### src/rtl/hub75_pkg.sv
// hub75_pkg: shared definitions for the HUB75 BCM scan controller.
//   state_t   - scan FSM states
//   RGB_*     - bit positions of {R1,G1,B1,R2,G2,B2} within the 6-bit colour word
//   DISP_W    - width of the display-time down-counter
//   bcm_load  - display ticks for a bitplane (base << plane)
package hub75_pkg;

   typedef enum logic [2:0] {
      ST_IDLE,
      ST_FETCH,
      ST_DRIVE,
      ST_CLKHI,
      ST_BLANK,
      ST_LATCH,
      ST_UNLATCH,
      ST_DISPLAY
   } state_t;

   localparam int RGB_R1 = 5;
   localparam int RGB_G1 = 4;
   localparam int RGB_B1 = 3;
   localparam int RGB_R2 = 2;
   localparam int RGB_G2 = 1;
   localparam int RGB_B2 = 0;

   localparam int DISP_W = 16;

   function automatic logic [DISP_W-1:0] bcm_load(input int base, input logic [2:0] plane);
      return DISP_W'(base) << plane;
   endfunction

endpackage

### src/rtl/bcm_timer.sv
// bcm_timer: display-time down-counter for one bitplane.
//   i_clk, i_rst  clock, synchronous active-high reset
//   i_tick        pixel-rate enable; the counter only moves on tick
//   i_load        load BASE_OE_TICKS<<i_plane (on tick)
//   i_en          count down (on tick) while the plane is being displayed
//   i_plane       bitplane selecting the load value
//   o_done        last display tick of the plane (disp==1 on a tick while enabled)
module bcm_timer
   import hub75_pkg::*;
#(
   parameter int BASE_OE_TICKS = 8
)(
   input  logic       i_clk,
   input  logic       i_rst,
   input  logic       i_tick,
   input  logic       i_load,
   input  logic       i_en,
   input  logic [2:0] i_plane,
   output logic       o_done
);

   logic [DISP_W-1:0] r_disp;

   always_ff @(posedge i_clk) begin
      if (i_rst) begin
         r_disp <= '0;
      end else if (i_tick) begin
         if (i_load)
            r_disp <= bcm_load(BASE_OE_TICKS, i_plane);
         else if (i_en && (r_disp != '0))
            r_disp <= r_disp - DISP_W'(1);
      end
   end

   assign o_done = i_tick && i_en && (r_disp == DISP_W'(1));

endmodule

### src/rtl/hub75_bcm_scheduler.sv
// hub75_bcm_scheduler: HUB75 scan controller with binary-code modulation.
// For every row pair and every bitplane: fetch COLS pixel pairs from the
// frame buffer, shift them out, latch, then hold OE low for BASE_OE_TICKS<<plane ticks.
//   i_clk, i_rst          clock, synchronous active-high reset
//   i_tick                pixel-rate enable; all sequencing advances only on tick
//   i_enable              scan continuously; when low, stop at the next frame boundary
//   o_px_req              frame-buffer read strobe (one tick period)
//   o_px_row/col/plane    address of the requested pixel pair
//   i_px_rgb              {R1,G1,B1,R2,G2,B2}, valid on the tick after o_px_req
//   o_h75_*               HUB75 pins (colour, Clk, Lat, OE active low, A..E)
//   o_busy                high when not idle
//   o_frame_done          one-clock pulse after the last plane of the last row
module hub75_bcm_scheduler
   import hub75_pkg::*;
#(
   parameter int COLS          = 64,
   parameter int ROW_BITS      = 5,
   parameter int BITPLANES     = 4,
   parameter int BASE_OE_TICKS = 8
)(
   input  logic                i_clk,
   input  logic                i_rst,
   input  logic                i_tick,
   input  logic                i_enable,
   output logic                o_px_req,
   output logic [ROW_BITS-1:0] o_px_row,
   output logic [5:0]          o_px_col,
   output logic [2:0]          o_px_plane,
   input  logic [5:0]          i_px_rgb,
   output logic                o_h75_r1,
   output logic                o_h75_g1,
   output logic                o_h75_b1,
   output logic                o_h75_r2,
   output logic                o_h75_g2,
   output logic                o_h75_b2,
   output logic                o_h75_clk,
   output logic                o_h75_lat,
   output logic                o_h75_oe,
   output logic                o_h75_a,
   output logic                o_h75_b,
   output logic                o_h75_c,
   output logic                o_h75_d,
   output logic                o_h75_e,
   output logic                o_busy,
   output logic                o_frame_done
);

   localparam logic [5:0] LP_LAST_COL   = 6'(COLS - 1);
   localparam logic [2:0] LP_LAST_PLANE = 3'(BITPLANES - 1);

   state_t              r_state, w_next;
   logic [ROW_BITS-1:0] r_row;
   logic [5:0]          r_col;
   logic [2:0]          r_plane;

   logic       r_px_req, r_clk, r_lat, r_oe, r_busy, r_frame_done;
   logic [5:0] r_rgb;
   logic [4:0] r_addr;

   logic w_last_col, w_last_plane, w_last_row;
   logic w_disp_done, w_frame_end;

   assign w_last_col   = (r_col == LP_LAST_COL);
   assign w_last_plane = (r_plane == LP_LAST_PLANE);
   assign w_last_row   = &r_row;
   assign w_frame_end  = (r_state == ST_DISPLAY) && w_disp_done && w_last_plane && w_last_row;

   bcm_timer #(
      .BASE_OE_TICKS (BASE_OE_TICKS)
   ) u_timer (
      .i_clk   (i_clk),
      .i_rst   (i_rst),
      .i_tick  (i_tick),
      .i_load  (r_state == ST_UNLATCH),
      .i_en    (r_state == ST_DISPLAY),
      .i_plane (r_plane),
      .o_done  (w_disp_done)
   );

   always_ff @(posedge i_clk) begin
      if (i_rst) r_state <= ST_IDLE;
      else       r_state <= w_next;
   end

   always_comb begin
      w_next = r_state;
      if (i_tick) begin
         case (r_state)
            ST_IDLE:    if (i_enable) w_next = ST_FETCH;
            ST_FETCH:   w_next = ST_DRIVE;
            ST_DRIVE:   w_next = ST_CLKHI;
            ST_CLKHI:   w_next = w_last_col ? ST_BLANK : ST_FETCH;
            ST_BLANK:   w_next = ST_LATCH;
            ST_LATCH:   w_next = ST_UNLATCH;
            ST_UNLATCH: w_next = ST_DISPLAY;
            ST_DISPLAY: begin
               if (w_disp_done) begin
                  if (!w_last_plane || !w_last_row) w_next = ST_FETCH;
                  else                              w_next = i_enable ? ST_FETCH : ST_IDLE;
               end
            end
            default:    w_next = ST_IDLE;
         endcase
      end
   end

   // Scan position counters
   always_ff @(posedge i_clk) begin
      if (i_rst) begin
         r_row   <= '0;
         r_col   <= '0;
         r_plane <= '0;
      end else if (i_tick) begin
         case (r_state)
            ST_IDLE: begin
               if (i_enable) begin
                  r_row   <= '0;
                  r_col   <= '0;
                  r_plane <= '0;
               end
            end
            ST_CLKHI: begin
               if (!w_last_col) r_col <= r_col + 6'd1;
            end
            ST_DISPLAY: begin
               if (w_disp_done) begin
                  r_col <= '0;
                  if (!w_last_plane) begin
                     r_plane <= r_plane + 3'd1;
                  end else begin
                     r_plane <= '0;
                     r_row   <= w_last_row ? '0 : r_row + 1'b1;
                  end
               end
            end
            default: ;
         endcase
      end
   end

   // Pin registers are decoded from the state being entered, so every pin
   // is a clean flop output aligned with the state it belongs to.
   always_ff @(posedge i_clk) begin
      if (i_rst) begin
         r_px_req     <= 1'b0;
         r_clk        <= 1'b0;
         r_lat        <= 1'b0;
         r_oe         <= 1'b1;
         r_busy       <= 1'b0;
         r_rgb        <= '0;
         r_addr       <= '0;
         r_frame_done <= 1'b0;
      end else begin
         r_frame_done <= 1'b0;
         if (i_tick) begin
            r_px_req <= (w_next == ST_FETCH);
            r_clk    <= (w_next == ST_CLKHI);
            r_lat    <= (w_next == ST_LATCH);
            r_oe     <= (w_next != ST_DISPLAY);
            r_busy   <= (w_next != ST_IDLE);
            // Frame-buffer data arrives one tick after the request.
            if (r_state == ST_DRIVE) r_rgb <= i_px_rgb;
            // Address moves on entry to LATCH, where OE is guaranteed high.
            if (r_state == ST_BLANK) r_addr <= 5'(r_row);
            if (w_frame_end) r_frame_done <= 1'b1;
         end
      end
   end

   assign o_px_req     = r_px_req;
   assign o_px_row     = r_row;
   assign o_px_col     = r_col;
   assign o_px_plane   = r_plane;
   assign o_h75_r1     = r_rgb[RGB_R1];
   assign o_h75_g1     = r_rgb[RGB_G1];
   assign o_h75_b1     = r_rgb[RGB_B1];
   assign o_h75_r2     = r_rgb[RGB_R2];
   assign o_h75_g2     = r_rgb[RGB_G2];
   assign o_h75_b2     = r_rgb[RGB_B2];
   assign o_h75_clk    = r_clk;
   assign o_h75_lat    = r_lat;
   assign o_h75_oe     = r_oe;
   assign o_h75_a      = r_addr[0];
   assign o_h75_b      = r_addr[1];
   assign o_h75_c      = r_addr[2];
   assign o_h75_d      = r_addr[3];
   assign o_h75_e      = r_addr[4];
   assign o_busy       = r_busy;
   assign o_frame_done = r_frame_done;

endmodule

### config.mk
export PLATFORM = ihp-sg13g2
export DESIGN_NAME = hub75_bcm_scheduler
export DESIGN_NICKNAME = d
export VERILOG_FILES = /design/src/rtl/hub75_pkg.sv /design/src/rtl/bcm_timer.sv /design/src/rtl/hub75_bcm_scheduler.sv
export SDC_FILE = /design/constraint.sdc
export NUM_CORES = 1
export LEC_CHECK = 0
export ABC_AREA = 0
export BUFFER_PORTS_ARGS = -buffer_cell sg13g2_buf_2
export CAP_MARGIN = 5
export CELL_PAD_IN_SITES_DETAIL_PLACEMENT = 0
export CELL_PAD_IN_SITES_GLOBAL_PLACEMENT = 1
export CORE_MARGIN = 25
export CORE_UTILIZATION = 45
export CTS_CLUSTER_DIAMETER = 50
export CTS_CLUSTER_SIZE = 6
export DETAILED_ROUTE_END_ITERATION = 7
export PLACE_DENSITY_LB_ADDON = 0.08
export SYNTH_ARGS = -nofsm -noshare
export SYNTH_HDL_FRONTEND = slang
export SYNTH_SLANG_ARGS = --single-unit
### constraint.sdc
create_clock -name i_clk -period 1.6 [get_ports i_clk]
set_input_delay 0 -clock i_clk [delete_from_list [all_inputs] [get_ports i_clk]]
set_output_delay 0 -clock i_clk [all_outputs]
set_load 0.02 [all_outputs]
==> results of run 1 <==
-- flip-flops by register name, indices dropped and copies added, names as in the netlist --
| signal | cells |
|---|---|
| o_busy | 1 |
| o_frame_done | 1 |
| o_h75_clk | 1 |
| o_h75_lat | 1 |
| o_h75_oe | 1 |
| o_px_col | 6 |
| o_px_plane | 3 |
| o_px_req | 1 |
| o_px_row | 5 |
| r_addr | 5 |
| r_rgb | 6 |
| r_state | 3 |
| u_timer.r_disp | 16 |
-- synthesized netlist by cell type --
cell type,instances,share of area
a21o_1,5,0.012
a21oi_1,52,0.090
a21oi_2,1,0.0028
a221oi_1,7,0.019
a22oi_1,5,0.010
and2_1,10,0.017
and3_1,5,0.012
and4_1,2,0.0055
buf_1,15,0.021
buf_2,5,0.0087
buf_4,1,0.0028
dfrbpq_1,50,0.47
inv_1,20,0.021
mux2_1,1,0.0035
nand2_1,34,0.047
nand2b_1,13,0.022
nand3_1,17,0.029
nand3b_1,7,0.017
nand4_1,9,0.019
nor2_1,24,0.033
nor2b_1,6,0.010
nor3_1,19,0.033
nor4_1,11,0.023
nor4_2,2,0.0083
o21ai_1,31,0.054
or2_1,4,0.0069
or4_1,1,0.0028
tiehi,1,0.0014
-- report_power, final --
group | total [mW] | internal [mW] | switching (mW)
clock | 0.503 | 0.219 | 0.284
combinational | 0.138 | 0.0512 | 0.0863
sequential | 1.70 | 1.70 | 0.00606
total | 2.34 | 1.97 | 0.377
-- kinds of logic (layout without fill, tap and decap cells) --
kind of cell,Yosys count,count (layout),synth area share
AOI/OAI and AO/OA,101,101,0.1882
buffers and inverters,41,123,0.05294
DFF,50,50,0.4671
muxes,1,1,0.003460
other,1,50,0.001384
and+or+nand+nor,164,164,0.2869
-- per-layer routing --
metal | vias to the layer above | track usage | wire (um)
Metal4 | 0 | 0.002238 | 383
Metal2 | 1279 | 0.1633 | 5938
Metal5 | - | 0 | 0
Metal1 | 1522 | - | -
Metal3 | 57 | 0.09552 | 4894
-- cell type report --
class                   instances  area share
multi-input cells             266      0.3921
flip-flops and latches         50      0.3817
clock inverters                 6    0.005089
repair buffers                 88      0.1272
tie cells                      50     0.05655
inverters                      20     0.01696
clock buffers                   9     0.02036
-- worst paths after layout --
kind                          startpoint                       end  cells after the start
setup / recovery   r_state[2]$_SDFF_PP0_  o_px_col[4]$_SDFFE_PP0P_                      8
hold / removal                  i_enable  o_px_col[5]$_SDFFE_PP0P_                      4
setup reg to reg   r_state[2]$_SDFF_PP0_  o_px_col[4]$_SDFFE_PP0P_                      8
hold reg to reg   r_addr[0]$_SDFFE_PP0P_    r_addr[0]$_SDFFE_PP0P_                      2
-- per-stage QoR --
step	setup WS, ns	instance area (sq um)	power (mW)
final	0.1333	6418	2.344
after global routing	0.01719	6418	2.433
after CTS	0.08016	6408	2.367
after detailed placement	0.09599	6115	1.850
after global placement	0.06801	6115	1.850
after floorplan	0.3349	5599	1.806
-- worst max-delay path, delay by kind of cell (launching register included) --
family                 cells  cell delay, ns
AOI/OAI and AO/OA          1            0.14
buffers and inverters      4            0.50
DFF                        1            0.20
and+or+nand+nor            3            0.47
-- what timing repair did --
item	4_1_cts	5_1_grt
endpoints found under the setup margin	0	9
endpoints found under the hold margin	9	0
gates resized for setup	0	2
hold buffers	8	0
==> results.md, run 1 <==
* Status: completed
* Post-Route WL at 11.22 mm
* First-pass GRT wire length at between 15 and 20 mm
* Pin count of the biggest net entering global routing at 9
* Cell Rows at 28
* Yosys warnings at 1
* Layout cell share with drive strength beyond 1 at 0.1227
* RSZ-0062 raised after global routing: no
* R2R Setup Slk at around 0.13 ns
* Register area at around 2400 sq um
* Most frequent cells in the layout: a21oi_1, dfrbpq_1, tiehi
* Peak Freq at ~0.7 GHz
* IO Pins at between 40 and 50
* Overall Global Routing Usage at 0.06323
* Core Util, Final at 0.5665
* Vias in the first global route at ~2,900
* Post-Synthesis Cells at approximately 360
* Hold slack at 0.1797 ns
* Worst setup EP type: register
* Yosys cell types at 28
* Max-fanout violation count at 0
* Worst EP arrival at 1.53 ns
* Commonest non-fill, non-tap cell in the layout: a21oi_1
* # port buffers at 40
* CP max-delay cell: nor4_1
* Post-DR wirelength/cell at around 23 um
* Final ANT Viol Nets at 0
* Sequential fraction of the synthesis area at 0.4671
* Placer Congestion at 0.4599
* Worst path cell trace: buf_1, buf_2, inv_1, buf_1, a22oi_1, or2_1, nor4_1, nor4_1
* Max_cap viols at 0
* Die Width at about 160 um
* Fillcell total at about 660
* Nets@finish at 495
* Clock Latency Late Sink at roughly 0.24 ns
* Fin crit share at 0.9167
* Iter 0 DRT Violations at 160
* Critical path class: register to register
* Hold Fails Final Rpt at 0
* Finished Layout Cells at approximately 490
* Max FO, Critical Path at 8
* Clock transition at path regs at 0.05 ns
* Placed wire-length estimate at around 8.5 mm
* Avg Cell Area, Syn at 14.65 sq um
* Footprint of the multi-input gates at roughly 2500 sq um
* Placed cells at between 400 and 500
* Pre-antenna DRT Iters at 4
* Hold crit path type: input pin to register
* P_leak at roughly 330 nW
* Clock Path Buffers at 2
* Final setup viols at 0
* Setup TNS at 0 ns
* H-tree depth at 3
* Vias per cell at 5.845
* Tmin final at around 1.5 ns
* GRT Residual Overflow at 0
* Initial antenna violation count at 0
* Die H at ~160 um
* Routed vias at between 2,000 and 3,000
* Post-CTS setup buffers at 0
* Slew Limit Fails at 0
* Ant. Diodes at 0
* Tap Count at 0
* Synth Register Bits at 50
* CTS tree: built
* Core ar. at 11,330 sq um
* Slew @ Worst Pin at between 0.3 and 0.4 ns
* Relative slew slack at 0.8582
* Maximum VDD drop at ~3.7 mV
* Worst Setup Start Kind: register
* DIE AREA at between 20,000 and 25,000 sq um
* CTS Sinks at 50
* Clock root buffer: buf_4
* Starting Density at 0.4628
* P&R area growth vs syn at 22.39%
* Clock Skew at 0.006882 ns
* DRC Markers at 0
* PwrDens at 365.2 nW/um^2
* Mapped Area at ~5200 sq um
* Num CTS Buffers at 9
* Critical Path RT at about 1.7 ns
* CP max stage delay at 0.21 ns
No activity file was read; power rests on OpenSTA's default activity.
==> run 2: changes to the inputs <==
==> constraint.sdc (replaced) <==
create_clock -name i_clk -period 1.4 [get_ports i_clk]
set_input_delay 0 -clock i_clk [delete_from_list [all_inputs] [get_ports i_clk]]
set_output_delay 0 -clock i_clk [all_outputs]
set_load 0.02 [all_outputs]
==> results.md, run 2 (synthesis gave the netlist of run 1 again) <==
* RSZ-0062 raised after global routing: no
* Post-DR wirelength/cell at 22.43 um
* DRC Markers at 0
* Core Util, Final at 0.5865
* Clock root buffer: buf_4
* Footprint of the multi-input gates at 2569 sq um
* Post-Route WL at between 10 and 15 mm
* Overall Global Routing Usage at 0.06335
* Hold Path Stages at 4
* Initial antenna violation count at 0
* PwrDens at roughly 400 nW/um^2
* Metal4 routed WL at roughly 450 um
* Max_cap viols at 0
* P_leak at about 310 nW
* Critical R2R Capture: o_px_col[4]$_SDFFE_PP0P_
* P&R area growth vs syn at 26.71%
* Slew @ Worst Pin at between 0.2 and 0.3 ns
* Tmin final at 1.330 ns
* Cell Rows at 28
* Vias in the first global route at ~2,900
* Nets@finish at just over 500
* CTS Sinks at 50
* Die Width at 157.9 um
* Starting Density at 0.4628
* Max FO, Critical Path at 6
* Status: completed
* Worst EP arrival at ~1.4 ns
* Final setup viols at 0
* Power Total at ~2.7 mW
* Vias per cell at 5.798
* DR WL Metal3 at 4.796 mm
* Commonest non-fill, non-tap cell in the layout: a21oi_1
* Fillcell total at 670
* Hold slack at around 0.17 ns
* Num CTS Buffers at 9
* Clock Skew at 0.006620 ns
* DIE AREA at between 20,000 and 25,000 sq um
* Setup crit end: o_px_col[4]$_SDFFE_PP0P_
* Layout cell share with drive strength beyond 1 at 0.1451
* IO Pins at 41
* Clock transition at path regs at roughly 0.050 ns
* Critical Path RT at between 1.5 and 2 ns
* Pre-antenna DRT Iters at 4
* CTS tree: built
* H-tree depth at 3
* Placed wire-length estimate at approximately 8.7 mm
* Relative slew slack at 0.8953
* Placer Congestion at between 0.4 and 0.5
* Die H at 157.9 um
* Peak Freq at 0.7519 GHz
* Hold Fails Final Rpt at 0
* Maximum VDD drop at 9.592 mV
* Critical path class: register to register
* Most frequent cells in the layout: a21oi_1, dfrbpq_1, tiehi
* Worst Setup Start Kind: register
* Slew Limit Fails at 0
* Iter 0 DRT Violations at ~170
* Max reg flops at 16
* Core ar. at 11,330 sq um
* Fin crit share at 0.9500
* Register area at between 2000 and 2500 sq um
* Routed vias at around 3,000
* Crit path from: r_state[0]$_SDFF_PP0_
* # port buffers at 40
* Clock Latency Late Sink at between 0.2 and 0.25 ns
* Tap Count at 0
* Worst setup EP type: register
* Hold crit path type: input pin to register
* Largest register by flop count: u_timer.r_disp
* Worst reg-to-reg path cell count at 7
* DRT Metal2 WL at between 6 and 7 mm
* R2R Setup Slk at between 0.06 and 0.07 ns
* Worst reg2reg startpoint: r_state[0]$_SDFF_PP0_
* Clock Path Buffers at 2
* Highest metal used: Metal5
* GRT Residual Overflow at 0
* Pin count of the biggest net entering global routing at 9
* Ant. Diodes at 0
* First-pass GRT wire length at around 18 mm
* Place WS at -0.03782 ns
* Final ANT Viol Nets at 0
* Max-fanout violation count at 0
* Setup ws final at roughly 0.070 ns
## run 2: changes by cell type in the layout (fill, tap and decap cells not counted), sizes merged
cell  delta
buf     +21
## run 2: per-layer routing
layer | GRT usage | up-vias
Metal4 | 0.0005594 | 3
Metal3 | 0.09639 | 71
Metal2 | 0.1645 | 1325
Metal1 | - | 1558
Metal5 | 0 | -
## run 2: worst max-delay path: stages, from the launching register on
cell	delay (ns)
dfrbpq_1	0.19
buf_1	0.14
buf_1	0.17
nand2b_1	0.13
a22oi_1	0.11
or2_2	0.20
nor4_2	0.18
nor4_2	0.10
## run 2: worst min path at each step
stage	start	to	slack (ns)
3_5_place_dp	i_px_rgb[3]	r_rgb[3]$_SDFFE_PP0P_	0.18
2_1_floorplan	i_px_rgb[0]	r_rgb[0]$_SDFFE_PP0P_	0.11
5_1_grt	i_enable	o_px_col[5]$_SDFFE_PP0P_	0.18
4_1_cts	i_enable	o_px_col[5]$_SDFFE_PP0P_	0.15
6_report	i_enable	o_px_col[5]$_SDFFE_PP0P_	0.17
3_3_place_gp	i_px_rgb[3]	r_rgb[3]$_SDFFE_PP0P_	0.17
## run 2: what timing repair did
item                       CTS  global route
hold endpoints to repair     8             0
hold buffers                 8             0
setup endpoints to repair    3            39
pin swaps                    0             5
setup buffers                0             6
resized for setup            3            11
## run 2: stage by stage
step,setup TNS (ns),cells,area (sq um)
2_1_floorplan,0,407,5599
3_3_place_gp,-0.04639,481,6229
3_5_place_dp,-0.04870,481,6229
4_1_cts,0,504,6552
5_1_grt,0,510,6644
6_report,0,510,6644
## run 2: area by class of cell
cell class | count | share of cell area
Tie cell | 50 | 0.05461
Inverter | 20 | 0.01666
Multi-Input combinational cell | 266 | 0.3867
Sequential cell | 50 | 0.3687
Clock buffer | 9 | 0.01966
Clock inverter | 6 | 0.004915
Timing Repair Buffer | 109 | 0.1488
## run 2: report_power, final
group / switching, mW / total (mW) / internal [mW]
combinational: 0.103 / 0.165 / 0.0622
clock: 0.320 / 0.571 / 0.250
sequential: 0.00521 / 1.94 / 1.94
==> run 3: changes to the inputs <==
--- a/config.mk
+++ b/config.mk
@@ -16,6 +16,7 @@
 export CTS_CLUSTER_SIZE = 6
 export DETAILED_ROUTE_END_ITERATION = 7
 export PLACE_DENSITY_LB_ADDON = 0.08
+export SKIP_LAST_GASP = 1
 export SYNTH_ARGS = -nofsm -noshare
 export SYNTH_HDL_FRONTEND = slang
 export SYNTH_SLANG_ARGS = --single-unit
==> constraint.sdc (replaced) <==
create_clock -name i_clk -period 1.4 [get_ports i_clk]
set_input_delay 0.28 -clock i_clk [delete_from_list [all_inputs] [get_ports i_clk]]
set_output_delay 0.28 -clock i_clk [all_outputs]
set_load 0.02 [all_outputs]
==> results.md, run 3 (synthesis gave the netlist of run 1 again) <==
* Status: completed
* DRT Metal2 WL at ~6.1 mm
* Max FO, Critical Path at 5
* Setup ws final at 0.1100 ns
* Clock power frac at 0.219
* Placed cells at around 490
* CTS Sinks at 50
* Register area at 2449 sq um
* Fin crit share at 0.9214
* Die H at ~160 um
* Clock Path Buffers at 2
* GRT Residual Overflow at 0
* Fillcell total at just under 700
* Core ar. at 11,330 sq um
* Worst Setup Start Kind: register
* DR WL Metal3 at roughly 4.7 mm
* Worst setup EP type: register
* Max-fanout violation count at 0
* First-pass GRT wire length at approximately 18 mm
* Layout cell share with drive strength beyond 1 at 0.1312
* Hold Fails Final Rpt at 0
* Worst path cell trace: nor4_2, and2_1, buf_1, and3_2, nand3_1, a221oi_1
* Commonest non-fill, non-tap cell in the layout: a21oi_1
* Initial antenna violation count at 0
* Post-DR wirelength/cell at ~22 um
* CP max stage delay at roughly 0.2 ns
* Clock transition at path regs at 0.06 ns
* Worst EP arrival at roughly 1.4 ns
* Most frequent cells in the layout: a21oi_1, buf_1, dfrbpq_1, tiehi, buf_2
* Switching power at around 0.44 mW
* Critical path class: register to register
* DRC Markers at 0
* Vias in the first global route at a little under 3,000
* # hold bufs at CTS at 0
* Highest metal used: Metal4
* Clock Skew at 0.008971 ns
* Sequential Power Share at 0.726
* Final ANT Viol Nets at 0
* Slew Limit Fails at 0
* Max reg flops at 16
* Max_cap viols at 0
* Largest register by flop count: u_timer.r_disp
* Maximum VDD drop at 22.38 mV
* # port buffers at 40
* Post-Route WL at ~11 mm
* Num CTS Buffers at 9
* Pre-antenna DRT Iters at 4
* Starting Density at 0.4628
* DIE AREA at roughly 25,000 sq um
* Delay-heaviest family, CP: simple AND/OR/NAND/NOR gates
* Place WS at roughly 0.077 ns
* Worst reg-to-reg path cell count at 6
* IO Pins at 41
* Tmin final at about 1.3 ns
* Internal at ~2.2 mW
* Routed vias at 2,900
* Placed wire-length estimate at about 8.7 mm
* Finished Layout Cells at around 500
* Ant. Diodes at 0
* Part of the power in combinational logic at 0.055
* Relative slew slack at 0.9024
* Clock Latency Late Sink at around 0.23 ns
* Clock root buffer: buf_4
* Hold Path Stages at 3
* Vias per cell at 5.765
* H-tree depth at 3
* Pin count of the biggest net entering global routing at 9
* Iter 0 DRT Violations at around 150
* Slew @ Worst Pin at ~0.24 ns
* WP buf/inv at 1
* CP max-delay cell: dfrbpq_1
* Stages on worst setup path at 6
* Cell Rows at 28
* Placer Congestion at 0.4641
* Metal4 routed WL at between 200 and 250 um
* Hold crit path type: input pin to register
* Peak Freq at approximately 0.78 GHz
* P_leak at between 300 and 400 nW
* CTS tree: built
* Switching share of power at 0.1631
* Critical Path RT at around 1.5 ns
* Tap Count at 0
* Die Width at 157.9 um
* Overall Global Routing Usage at 0.06278
* P&R area growth vs syn at 23.39%
* Final setup viols at 0
* PwrDens at 413.6 nW/um^2
* Footprint of the multi-input gates at ~2500 sq um
* Nets@finish at between 500 and 600
==> run 3: cell count changes in the layout (fill, tap and decap cells not counted), moves of 2 or more <==
cell,before,now
nor4_2,5,3
dlygate4sd3_1,8,0
buf_1,49,51
nor4_1,8,10
==> run 3: final timing paths <==
kind / startpoint / to / slack, ns
worst min-delay path: i_px_rgb[1] / r_rgb[1]$_SDFFE_PP0P_ / 0.22
worst max-delay path: u_timer.r_disp[5]$_SDFFE_PP0P_ / o_px_row[4]$_SDFFE_PP0P_ / 0.11
worst min register to register: r_addr[2]$_SDFFE_PP0P_ / r_addr[2]$_SDFFE_PP0P_ / 0.30
worst max register to register: u_timer.r_disp[5]$_SDFFE_PP0P_ / o_px_row[4]$_SDFFE_PP0P_ / 0.11
==> run 3: area by class of cell <==
class / count / area share
Inverter: 20 / 0.01683
Sequential cell: 50 / 0.3786
Clock inverter: 6 / 0.005048
Tie cell: 50 / 0.05609
Clock buffer: 9 / 0.02019
Multi-Input combinational cell: 266 / 0.3906
Timing Repair Buffer: 102 / 0.1326
==> run 3: timing repair <==
action	in CTS	in global routing
setup endpoints to repair	0	22
setup buffers	0	3
gates resized for setup	0	4
==> run 3: stage by stage <==
stage | util | setup TNS, ns | hold slack (ns) | total power [mW] | cell area, sq um
floorplan | - | 0 | 0.2761 | 2.064 | 5599
global placement | 0.5517 | 0 | 0.2877 | 2.118 | 6251
detailed placement | 0.5517 | 0 | 0.2904 | 2.118 | 6251
CTS | 0.5661 | 0 | 0.2042 | 2.700 | 6414
global route | 0.5711 | -0.005180 | 0.2007 | 2.772 | 6470
finish | 0.5711 | 0 | 0.2191 | 2.676 | 6470
==> run 3: power groups by stage <==
stage	Sequential [mW]	Combinational, mW	Clock, mW
2_1_floorplan	1.98	0.0859	0
3_3_place_gp	1.97	0.145	0
3_5_place_dp	1.97	0.145	0
4_1_cts	1.94	0.146	0.613
5_1_grt	1.94	0.166	0.666
6_report	1.94	0.148	0.585
==> run 3: per-layer routing <==
| layer | vias to the layer above | global-route usage |
|---|---|---|
| Metal5 | - | 0 |
| Metal4 | 0 | 0.001865 |
| Metal3 | 49 | 0.09753 |
| Metal2 | 1302 | 0.1591 |
| Metal1 | 1549 | - |
==> run 3: worst min-delay path: cells and delay by family <==
kind / cells / cell delay (ns)
compound gates: 1 / 0.05
buf+inv: 1 / 0.06
simple gates: 1 / 0.03
